[config.mk]
export PLATFORM = asap7
export DESIGN_NAME = fsm1_rd_responder
export DESIGN_NICKNAME = d
export VERILOG_FILES = /design/src/rtl/fsm1_rd_responder.sv
export SDC_FILE = /design/constraint.sdc
export NUM_CORES = 1
export LEC_CHECK = 0
export BUFFER_PORTS_ARGS = -buffer_cell BUFx2_ASAP7_75t_R
export CORE_UTILIZATION = 55
export CORNER = BC
export CTS_BUF_LIST = BUFx8_ASAP7_75t_R
export DETAILED_ROUTE_END_ITERATION = 8
export GPL_TIMING_DRIVEN = 0
export PLACE_DENSITY = 0.82
export SYNTH_ARGS = -nofsm -noshare
export SYNTH_HDL_FRONTEND = slang
export SYNTH_SLANG_ARGS = --single-unit
[constraint.sdc]
# times in ps, capacitances in fF
create_clock -name clk -period 200 [get_ports clk]
set_input_delay 50 -clock clk [delete_from_list [all_inputs] [get_ports clk]]
set_output_delay 50 -clock clk [all_outputs]
set_load 3 [all_outputs]
[src/rtl/fsm1_rd_responder.sv]
// Read responder for the fsm1 sequencer: drives wait-states and returns SEED+addr pattern data.
// Define FSM1_RD_RESPONDER_PARITY_EN to add the registered even-parity output rpar.
module fsm1_rd_responder #(
  parameter int unsigned     DW   = 8,
  parameter int unsigned     AW   = 4,
  parameter int unsigned     WW   = 3,
  parameter logic [DW-1:0]   SEED = DW'(8'hA0)
) (
  input  logic          clk,
  input  logic          rst_n,
  input  logic          rd,
  input  logic          ds,
  input  logic [WW-1:0] wait_cnt,
  input  logic          err_clr,
  output logic          ws,
  output logic [DW-1:0] rdata,
  output logic          rvalid,
  output logic [AW-1:0] addr,
`ifdef FSM1_RD_RESPONDER_PARITY_EN
  output logic          rpar,
`endif
  output logic          err
);

  typedef enum logic [1:0] {
    IDLE  = 2'd0,
    WAIT  = 2'd1,
    READY = 2'd2
  } state_t;

  state_t        state_q, state_d;
  logic [WW-1:0] cnt_q,   cnt_d;
  logic [AW-1:0] addr_q,  addr_d;
  logic [DW-1:0] rdata_q, rdata_d;
  logic          err_q,   err_d;
  logic          err_set;
  logic          load_rdata;

  always_comb begin
    state_d    = state_q;
    cnt_d      = cnt_q;
    addr_d     = addr_q;
    err_set    = 1'b0;
    load_rdata = 1'b0;
    unique case (state_q)
      IDLE: begin
        if (ds) err_set = 1'b1;
        if (rd) begin
          cnt_d = wait_cnt;
          if (wait_cnt != '0) begin
            state_d = WAIT;
          end else begin
            state_d    = READY;
            load_rdata = 1'b1;
          end
        end
      end
      WAIT: begin
        if (ds) err_set = 1'b1;
        cnt_d = cnt_q - WW'(1);
        if (!rd) begin
          state_d = IDLE;
          err_set = 1'b1;
        end else if (cnt_q == WW'(1)) begin
          state_d    = READY;
          load_rdata = 1'b1;
        end
      end
      READY: begin
        // rd held high here is simply the sequencer still waiting for its DONE
        if (ds) begin
          state_d = IDLE;
          addr_d  = addr_q + AW'(1);
        end else if (!rd) begin
          state_d = IDLE;
          err_set = 1'b1;
        end
      end
      default: state_d = IDLE;
    endcase

    rdata_d = load_rdata ? (SEED + DW'(addr_q)) : rdata_q;

    // A simultaneous set and clear leaves the flag set
    if (err_set)      err_d = 1'b1;
    else if (err_clr) err_d = 1'b0;
    else              err_d = err_q;
  end

  always_ff @(posedge clk or negedge rst_n) begin
    if (!rst_n) begin
      state_q <= IDLE;
      cnt_q   <= '0;
      addr_q  <= '0;
      rdata_q <= '0;
      err_q   <= 1'b0;
    end else begin
      state_q <= state_d;
      cnt_q   <= cnt_d;
      addr_q  <= addr_d;
      rdata_q <= rdata_d;
      err_q   <= err_d;
    end
  end

`ifdef FSM1_RD_RESPONDER_PARITY_EN
  logic rpar_q, rpar_d;

  always_comb begin
    rpar_d = load_rdata ? (^rdata_d) : rpar_q;
  end

  always_ff @(posedge clk or negedge rst_n) begin
    if (!rst_n) rpar_q <= 1'b0;
    else        rpar_q <= rpar_d;
  end

  assign rpar = rpar_q;
`endif

  assign ws     = (state_q == WAIT);
  assign rvalid = (state_q == READY);
  assign rdata  = rdata_q;
  assign addr   = addr_q;
  assign err    = err_q;

endmodule

==> flow_summary.toml, run 1 <==
[outcome]
outcome = "completed"

[die]
dieArea_um2 = 44.7
die_h_um = 6.69
initial_core_util_pct = 56.7
fp.dieW_um = 6.69
rows = 17
coreArea_um2 = 21.3
ios = 23

[finish]
utilization_pct = 73.6
area_delta_synth_final_pct = 29.8
drive_gt1_share_pct = 40.7
n_antenna_cell = 0
stdcell_count = 157
final_net_count = 132

[detailed_routing]
wl_m2_um = 67
num_vias = 854
vias_per_cell = 5.44
drc = 0
drt_iter0_markers = 24
detail_route.first_pass.iterations = 4
drt-total-wl_um = 211
wl_m3_um = 105
m4_length_um = 18
post_drt_wl_per_cell_um = 1.34
antenna_left = 0

[sta]
fmax_mhz = 5160
max_slew.worst_pin.slew_ps = 48.4
rsz0062_at_grt = "no"
setup_viol = 0
setup_ws_ps = 6.07
fin_tns_setup_ps = 0
finalHoldViolations = 0
worst_clock_skew_ps = 0.898
fin_crit_sh_pct = 97.0
final_max_slew_viol_count = 0
relSlewSlack_pct = 84.9
period_needed_ps = 194

[synthesis]
syn_area_per_cell_um2 = 0.142
yosysTopAreaCell = "DFFASRHQNx1"
yosys.cell_types.count = 29
synthTopCellsByArea = "DFFASRHQNx1 (47%), INVx1 (6.2%), XNOR2x2 (5.3%)"
synth_common_cells = "INVx1 (17), DFFASRHQNx1 (15), NOR2x1 (5)"
ys_ff_latch = 15
syn_inst = 85
synthFlopType = "DFFASRHQNx1"
ys_warn_count = 1
yosysTopAreaCellShare_pct = 47.0
ys_seq_area_share_pct = 47.0
async_flop_share_pct = 100
synth_area_um2 = 12.1
synth_most_common_cell = "INVx1"

[critical_path]
critPathSlowestCell = "DFFASRHQNx1"
worstSetupStartpointType = "register"
critPathArrivalTime_ps = 144
cp_max_fo = 7
path_buf_inv = 3
path_class = "reg2out"
crit_required_ps = 150
path_delay_family = "buffers and inverters"
critPathMaxStageDelay_ps = 39
end_kind = "primary output"
path_cells = "BUFx3 -> INVx2 -> AND2x2 -> BUFx2"

[clocking]
clock-sinks = 15
cts_buffers = 3
cts-root-buf = "BUFx8"
clk_pin_slew_ps = 10
cts_setup_buffers = 0
holdBufCountCts = 0
htreeDepth = 1
cts_buffer_depth = 2
ctsResizeCount = 0
cts_tree = "done"
clkLatencyLatePin_ps = 33

[global_routing]
grt_start_max_net_pins = 16
grtUsageTotal_pct = 6.19
grt-ovfl-total = 0
grt_pass1_vias = 829
grt_pass1_wl_um = 341

[placed_design]
dpl.cell_count = 153
routabilityCongestion = 0.490
port_buffers = 19
pre_cts_slack_ps = 28.6
hpwl_um = 171

[pwr]
powerDensity_nw_per_um2 = 39900
leakage_nw = 7.88
ir_worst_vdd_uv = 14100

[min_path]
hold_class = "in2async"

[flow_run]
maxCapViolations = 0
[logic make-up after synthesis]
| family | share of synthesized area [%] |
|---|---|
| buffers and inverters | 12.2 |
| AOI/OAI and AO/OA | 17.2 |
| DFF | 47.0 |
| other | 0.724 |
| and+or+nand+nor | 17.5 |
| xor gates and xnor gates | 5.31 |
[layout by cell type (no fill, tap or decap)]
| master | count |
|---|---|
| BUFx2 | 23 |
| INVx1 | 18 |
| DFFASRHQNx1 | 15 |
| TIEHIx1 | 15 |
| NOR2x1 | 5 |
| XNOR2x2 | 4 |
| AO21x1 | 4 |
| OA21x2 | 4 |
| OR3x1 | 3 |
| BUFx8 | 3 |
| BUFx6f | 2 |
| AND2x2 | 2 |
| NAND2x2 | 2 |
| OAI22x1 | 2 |
| AO221x1 | 2 |
| OR3x4 | 2 |
| OR2x2 | 2 |
| OAI21x1 | 2 |
| TIELOx1 | 2 |
| BUFx3 | 1 |
| INVx2 | 1 |
| OR5x1 | 1 |
| NAND2x1 | 1 |
| OR4x2 | 1 |
| AO222x2 | 1 |
| AND4x1 | 1 |
| AND3x1 | 1 |
| OA211x2 | 1 |
| AO21x2 | 1 |
| AO32x1 | 1 |
[routing by layer]
| metal | up-vias | track usage [%] | share of wire, % |
|---|---|---|---|
| M7 | - | 0 | 0 |
| M6 | 0 | 0 | 0 |
| M5 | 0 | 4.08 | 9.5 |
| M4 | 20 | 2.04 | 8.5 |
| M3 | 58 | 12.8 | 50 |
| M2 | 447 | 11.5 | 32 |
| M1 | 329 | - | - |
[metrics by stage]
| stage | hold WS [ps] | instance area [um2] | total power [mW] |
|---|---|---|---|
| floorplan | 33.1 | 12.7 | 0.449 |
| global placement | 49.2 | 15.1 | 0.516 |
| detailed placement | 49.8 | 15.1 | 0.522 |
| CTS | 22.7 | 15.7 | 0.628 |
| global route | 22.6 | 15.7 | 0.643 |
| finish | 22.3 | 15.7 | 0.626 |
[final timing paths]
| check | cells after the start | endpoint | slack, ps | start |
|---|---|---|---|---|
| min | 1 | cnt_q[0]$_DFFE_PN0P_ | 22 | rst_n |
| max | 4 | ws | 6 | state_q[0]$_DFFE_PN0P_ |
| min in group clk | 2 | state_q[0]$_DFFE_PN0P_ | 35 | rd |
| min reg2reg | 2 | rdata[3]$_DFFE_PN0P_ | 50 | rdata[3]$_DFFE_PN0P_ |
| max reg2reg | 5 | rdata[3]$_DFFE_PN0P_ | 38 | state_q[1]$_DFFE_PN0P_ |
| max in group asynchronous | 1 | addr[3]$_DFFE_PN0P_ | 168 | rst_n |
[worst register-to-register path, delay by kind of cell (launching register included)]
family	cells	stage delay, ps
buffers and inverters	1	18
AND/OR/NAND/NOR	3	70
flip-flops	1	42
AO/OA/AOI/OAI	1	18
[flip-flops by register name, indices dropped and copies added, names as in the netlist]
| name | count |
|---|---|
| rdata | 5 |
| addr | 4 |
| cnt_q | 3 |
| state_q | 2 |
| err | 1 |
[power by group]
group	total, mW	leakage [nW]	internal [mW]	switching (mW)
logic	0.297	5.62	0.143	0.154
clock network	0.106	0.473	0.0690	0.0373
registers	0.222	1.79	0.190	0.0321
[layout make-up]
type,instances,area [um2]
tie,17,0.744
tap,34,0.991
buffer,7,0.671
clock inverter,1,0.0437
inverter,18,0.802
sequential,15,5.69
clock buffer,3,0.525
fill,111,5.63
timing repair buffer,19,1.39
multi-input combinational,43,4.84
No activity file was read; power rests on OpenSTA's default activity.
==> run 2: changes to the inputs <==
--- a/config.mk
+++ b/config.mk
@@ -5,13 +5,15 @@
 export SDC_FILE = /design/constraint.sdc
 export NUM_CORES = 1
 export LEC_CHECK = 0
+export ABC_AREA = 1
 export BUFFER_PORTS_ARGS = -buffer_cell BUFx2_ASAP7_75t_R
+export CORE_ASPECT_RATIO = 1.4
 export CORE_UTILIZATION = 55
 export CORNER = BC
 export CTS_BUF_LIST = BUFx8_ASAP7_75t_R
 export DETAILED_ROUTE_END_ITERATION = 8
 export GPL_TIMING_DRIVEN = 0
-export PLACE_DENSITY = 0.82
+export PLACE_DENSITY = 0.81
 export SYNTH_ARGS = -nofsm -noshare
 export SYNTH_HDL_FRONTEND = slang
 export SYNTH_SLANG_ARGS = --single-unit
==> run 2 against run 1 <==
Effect of this change:
- register-to-register slack lost 7 ps
- clock-buffer cell count is the same
- first-iteration DRC count grew 17%
- cell area grew 16%
- sequential power grew 8%
- clock power is essentially flat
- final cell count grew 17%
- sequential share of layout area shrank 5.1 points
- worst setup slack lost 1.2 ps
- critical path type unchanged
- largest power group unchanged
==> flow_summary.toml, run 2 <==
[die]
initial_core_util_pct = 59.0
fp.dieW_um = 6.28
die_h_um = 7.99
rows = 21
ios = 23
coreArea_um2 = 23.9
dieArea_um2 = 50.1

[critical_path]
cp_max_fo = 8
worstSetupStartpointType = "register"
reg2reg_slack_ps = 31
path_buf_inv = 1
critPathArrivalTime_ps = 145
path_cells = "NOR2x2 -> BUFx2"
critPathMaxStageDelay_ps = 58
end_kind = "primary output"
critPathSlowestCell = "DFFASRHQNx1"
r2r_start = "state_q[1]$_DFFE_PN0P_"
path_delay_family = "flip-flops"
reg2reg_to = "rdata[3]$_DFFE_PN0P_"
crit_required_ps = 150
reg2reg_depth = 6
path_class = "reg2out"

[finish]
mostFrequentLayoutCells = "BUFx2 (23), INVx1 (18), DFFASRHQNx1 (15), TIEHIx1 (15)"
final_common_cell = "BUFx2"
largest_reg_flops = 5
n_antenna_cell = 0
area_delta_synth_final_pct = 29.6
drive_gt1_share_pct = 38.7
utilization_pct = 76.4
final_net_count = 151

[synthesis]
yosysTopAreaCell = "DFFASRHQNx1"
yosys.cell_types.count = 22
syn_area_per_cell_um2 = 0.141
async_flop_share_pct = 100
synth_most_common_cell = "INVx1"
syn_inst = 100
synth_area_um2 = 14.1
synthFlopType = "DFFASRHQNx1"
ys_ff_latch = 15
yosysTopAreaCellShare_pct = 40.4
synth_common_cells = "INVx1 (17), DFFASRHQNx1 (15), NAND2x1 (8), NAND2x2 (8), OAI21x1 (7)"
synthTopCellsByArea = "DFFASRHQNx1 (40%), NAND2x2 (8.3%), OAI21x1 (5.8%)"
ys_warn_count = 1
ys_seq_area_share_pct = 40.4

[sta]
fin_tns_setup_ps = 0
relSlewSlack_pct = 83.1
rsz0062_at_grt = "no"
finalHoldViolations = 0
fmax_mhz = 5120
period_needed_ps = 195
final_max_slew_viol_count = 0
fin_crit_sh_pct = 97.6
setup_viol = 0
worst_clock_skew_ps = 0.988
max_slew.worst_pin.slew_ps = 54.0
setup_ws_ps = 4.87

[global_routing]
m3_usage_pct = 13.5
grt_use_m2_pct = 11.2
grtUsagem4_pct = 1.79
grt-ovfl-total = 0
grtUsageTotal_pct = 6.04
grt_busiest_layer = "M3"
grt_start_max_net_pins = 16
grt_pass1_vias = 968
grt_pass1_wl_um = 402

[pwr]
p_total_mw = 0.821
leakage_nw = 9.40
ir_worst_vdd_uv = 18300
powerDensity_nw_per_um2 = 45000

[placed_design]
pre_cts_slack_ps = 30.2
hpwl_um = 180
routabilityCongestion = 0.502
port_buffers = 20

[detailed_routing]
detail_route.first_pass.iterations = 2
drt_iter0_markers = 28
antenna_left = 0
post_drt_wl_per_cell_um = 1.30
drt-total-wl_um = 240
vias_per_cell = 5.20
num_vias = 956
drc = 0

[clocking]
cts_tree = "done"
cts-root-buf = "BUFx8"
clock-sinks = 15
clkLatencyLatePin_ps = 33
clk_pin_slew_ps = 11
cts_buffer_depth = 2
ctsResizeCount = 0
cts_buffers = 3
htreeDepth = 1

[flow_run]
maxCapViolations = 0

[min_path]
hold_class = "in2async"

[outcome]
outcome = "completed"
-- run 2: changes by cell type after synthesis, moves of 3 or more --
cell | before | now
OR3x1 | 3 | 0
OAI21x1 | 2 | 7
NOR2x2 | 0 | 3
NAND2x1 | 1 | 8
XOR2x2 | 0 | 4
AOI21x1 | 0 | 3
XNOR2x2 | 4 | 0
NAND3x1 | 0 | 5
NAND2x2 | 2 | 8
-- run 2: power breakdown --
| group | internal, mW | total, mW | leakage (nW) | switching [mW] |
|---|---|---|---|---|
| clock | 0.0691 | 0.109 | 0.473 | 0.0403 |
| sequential | 0.187 | 0.239 | 1.76 | 0.0521 |
| combinational | 0.192 | 0.473 | 7.16 | 0.281 |
-- run 2: cell type report --
class | count | area, um2
fill | 141 | 5.63
tie | 17 | 0.744
timing repair buffer | 23 | 1.72
buffer | 3 | 0.219
clock buffer | 3 | 0.525
tap | 42 | 1.22
sequential | 15 | 5.69
inverter | 20 | 0.919
multi-input combinational | 60 | 7.17
clock inverter | 1 | 0.0437
-- run 2: repair_timing --
action | 4_1_cts | 5_1_grt
pin swaps | 0 | 0
setup buffers | 1 | 2
setup endpoints to repair | 1 | 1
hold buffers | 0 | 0
-- run 2: cells by family (layout without fill, tap and decap cells) --
| kind of cell | count (synthesis) | after routing | share of synthesized area (%) |
|---|---|---|---|
| flops | 15 | 15 | 40.4 |
| simple gates | 35 | 35 | 28.9 |
| buf+inv | 23 | 50 | 8.07 |
| other cells | 2 | 17 | 0.621 |
| compound gates | 20 | 20 | 16.3 |
| xor+xnor | 5 | 5 | 5.80 |
-- run 2: worst reg2reg max path, delay by kind of cell (launching register included) --
kind / cells / stage delay [ps]
compound gates: 1 / 13
simple gates: 3 / 53
buf+inv: 2 / 43
flops: 1 / 46
-- run 2: worst max path at each step --
stage | startpoint | endpoint | slack [ps] | depth (start not counted)
after floorplan | state_q[1]$_DFFE_PN0P_ | rdata[0]$_DFFE_PN0P_ | 38 | 5
after global placement | wait_cnt[1] | rdata[1]$_DFFE_PN0P_ | 31 | 7
after detailed placement | wait_cnt[0] | rdata[1]$_DFFE_PN0P_ | 30 | 7
after CTS | state_q[0]$_DFFE_PN0P_ | ws | 1 | 2
after global routing | state_q[0]$_DFFE_PN0P_ | ws | 2 | 2
final | state_q[0]$_DFFE_PN0P_ | ws | 5 | 2
-- run 2: stage by stage --
| step | hold WS (ps) | cells | instance area (um2) |
|---|---|---|---|
| after global routing | 22.0 | 184 | 18.3 |
| final | 21.2 | 184 | 18.3 |
| after detailed placement | 39.6 | 177 | 17.4 |
| after floorplan | 33.1 | 115 | 14.7 |
| after CTS | 22.2 | 182 | 18.1 |
| after global placement | 38.8 | 177 | 17.4 |
-- run 2: routing by layer --
layer | share of wire, % | vias to the layer above | wire length [um]
M7 | 0 | - | 0
M6 | 0 | 0 | 0
M5 | 5.4 | 0 | 13
M4 | 6.7 | 18 | 16
M3 | 55 | 57 | 131
M2 | 33 | 512 | 79
M1 | - | 369 | -
==> run 3: changes to the inputs <==
--- a/config.mk
+++ b/config.mk
@@ -6,14 +6,15 @@
 export NUM_CORES = 1
 export LEC_CHECK = 0
 export ABC_AREA = 1
-export BUFFER_PORTS_ARGS = -buffer_cell BUFx2_ASAP7_75t_R
 export CORE_ASPECT_RATIO = 1.4
 export CORE_UTILIZATION = 55
 export CORNER = BC
 export CTS_BUF_LIST = BUFx8_ASAP7_75t_R
 export DETAILED_ROUTE_END_ITERATION = 8
+export DONT_BUFFER_PORTS = 1
+export GPL_ROUTABILITY_DRIVEN = 0
 export GPL_TIMING_DRIVEN = 0
-export PLACE_DENSITY = 0.81
+export PLACE_DENSITY = 0.73
 export SYNTH_ARGS = -nofsm -noshare
 export SYNTH_HDL_FRONTEND = slang
 export SYNTH_SLANG_ARGS = --single-unit
==> run 3 against run 2 <==
Effect of this change:
- combinational power fell by 15%
- first-iteration DRC count fell by 61%
- wire length fell by 13%
- die area did not move
- global-route usage fell by 0.75 points
- hold slack got worse by 11 ps
- utilization fell by 6.8 points
- via count fell by 12%
- sequential power rose by 3%
- clock-buffer cell count did not move
- critical path depth did not move
- critical endpoint unchanged
==> flow_summary.toml, run 3 (same netlist as run 2, synthesis figures left out) <==
[finish]
drive_gt1_share_pct = 28.3
area_delta_synth_final_pct = 18.0
n_antenna_cell = 0
mostFrequentLayoutCells = "INVx1 (17), DFFASRHQNx1 (15), TIEHIx1 (15)"
largest_reg_flops = 5
final_common_cell = "INVx1"
stdcell_count = 162
final_net_count = 129

[global_routing]
grt_start_max_net_pins = 16
grt-ovfl-total = 0
grtUsageTotal_pct = 5.29
grt_pass1_vias = 819
grt_pass1_wl_um = 353

[clocking]
clkLatencyLatePin_ps = 33
ctsResizeCount = 0
cts_tree = "done"
cts_buffer_depth = 2
cts-root-buf = "BUFx8"
cts_setup_buffers = 0
clk_pin_slew_ps = 10
clock-sinks = 15
holdBufCountCts = 1
htreeDepth = 1
cts_buffers = 3

[critical_path]
worstSetupStartpointType = "register"
end_kind = "primary output"
crit_required_ps = 150
cp_max_fo = 8
path_class = "reg2out"
critPathArrivalTime_ps = 131

[pwr]
combPwrFrac_pct = 53.0
p_int_mw = 0.402
power.switching_mw = 0.353
ir_worst_vdd_uv = 14900
powerDensity_nw_per_um2 = 45500
p_sw_share_pct = 46.7
seqPwrFrac_pct = 32.5
leakage_nw = 8.15
clkPwrFrac_pct = 14.5

[die]
fp.dieW_um = 6.28
die_h_um = 7.99
dieArea_um2 = 50.1
coreArea_um2 = 23.9
initial_core_util_pct = 59.0
ios = 23
rows = 21

[sta]
relSlewSlack_pct = 82.8
fin_crit_sh_pct = 90.5
rsz0062_at_grt = "no"
period_needed_ps = 181
fmax_mhz = 5530
fin_tns_setup_ps = 0
worst_clock_skew_ps = 1.07
setup_viol = 0
finalHoldViolations = 0
final_max_slew_viol_count = 0
max_slew.worst_pin.slew_ps = 55.1

[outcome]
outcome = "completed"

[detailed_routing]
vias_per_cell = 5.19
drc = 0
drt-total-wl_um = 210
num_vias = 840
antenna_left = 0
detail_route.first_pass.iterations = 2
post_drt_wl_per_cell_um = 1.30
drt_iter0_markers = 11

[flow_run]
maxCapViolations = 0

[placed_design]
hpwl_um = 173
port_buffers = 0
dpl.cell_count = 157

[min_path]
hold_class = "in2reg"
run 3: critical path, stage by stage (launching register included):
cell and delay (ps):
DFFASRHQNx1 58, INVx2 16, NOR2x2 21
run 3: per-stage QoR:
stage	setup WS (ps)	util [%]	total power, mW	hold slack, ps	cell area [um2]
floorplan	38.4	-	0.618	33.1	14.7
global placement	29.9	66.8	0.644	33.4	16.0
detailed placement	28.6	66.8	0.648	33.5	16.0
CTS	19.6	69.6	0.760	10.3	16.6
global route	16.4	69.6	0.780	9.61	16.6
finish	19.0	69.6	0.756	10.0	16.6
run 3: final cells by class:
type	instances	area, um2
plain buffers	3	0.219
clock buffers	3	0.525
fillers	132	7.26
inverters	20	0.919
well taps	42	1.22
multi-input cells	60	7.17
tie cells	17	0.744
clock inverters	1	0.0583
flip-flops and latches	15	5.69
repair buffers	1	0.0729
run 3: per-layer routing:
metal	global-route usage, %	routed length (um)
M5	2.27	13
M7	0	0
M4	2.12	15
M3	11.4	105
M2	10.0	74
M6	0	0
run 3: path summary, 6_finish.rpt:
path                       slack (ps)              startpoint  depth (start not counted)                endpoint
setup / recovery                   19  state_q[1]$_DFFE_PN0P_                          2                      ws
setup reg to reg                   26  state_q[1]$_DFFE_PN0P_                          5    rdata[0]$_DFFE_PN0P_
min in group asynchronous          22                   rst_n                          1    rdata[1]$_DFFE_PN0P_
max in group asynchronous         168                   rst_n                          1  state_q[0]$_DFFE_PN0P_
hold / removal                     10                 err_clr                          1         err$_DFFE_PN0P_
hold reg to reg                    40         err$_DFFE_PN0P_                          1         err$_DFFE_PN0P_
run 3: power by group through the flow:
stage          registers (mW)  clock network [mW]  logic (mW)
3_3_place_gp            0.247                   0       0.397
4_1_cts                 0.246               0.110       0.404
5_1_grt                 0.249               0.113       0.418
6_report                0.246               0.110       0.400
2_1_floorplan           0.242                   0       0.376
3_5_place_dp            0.248                   0       0.400
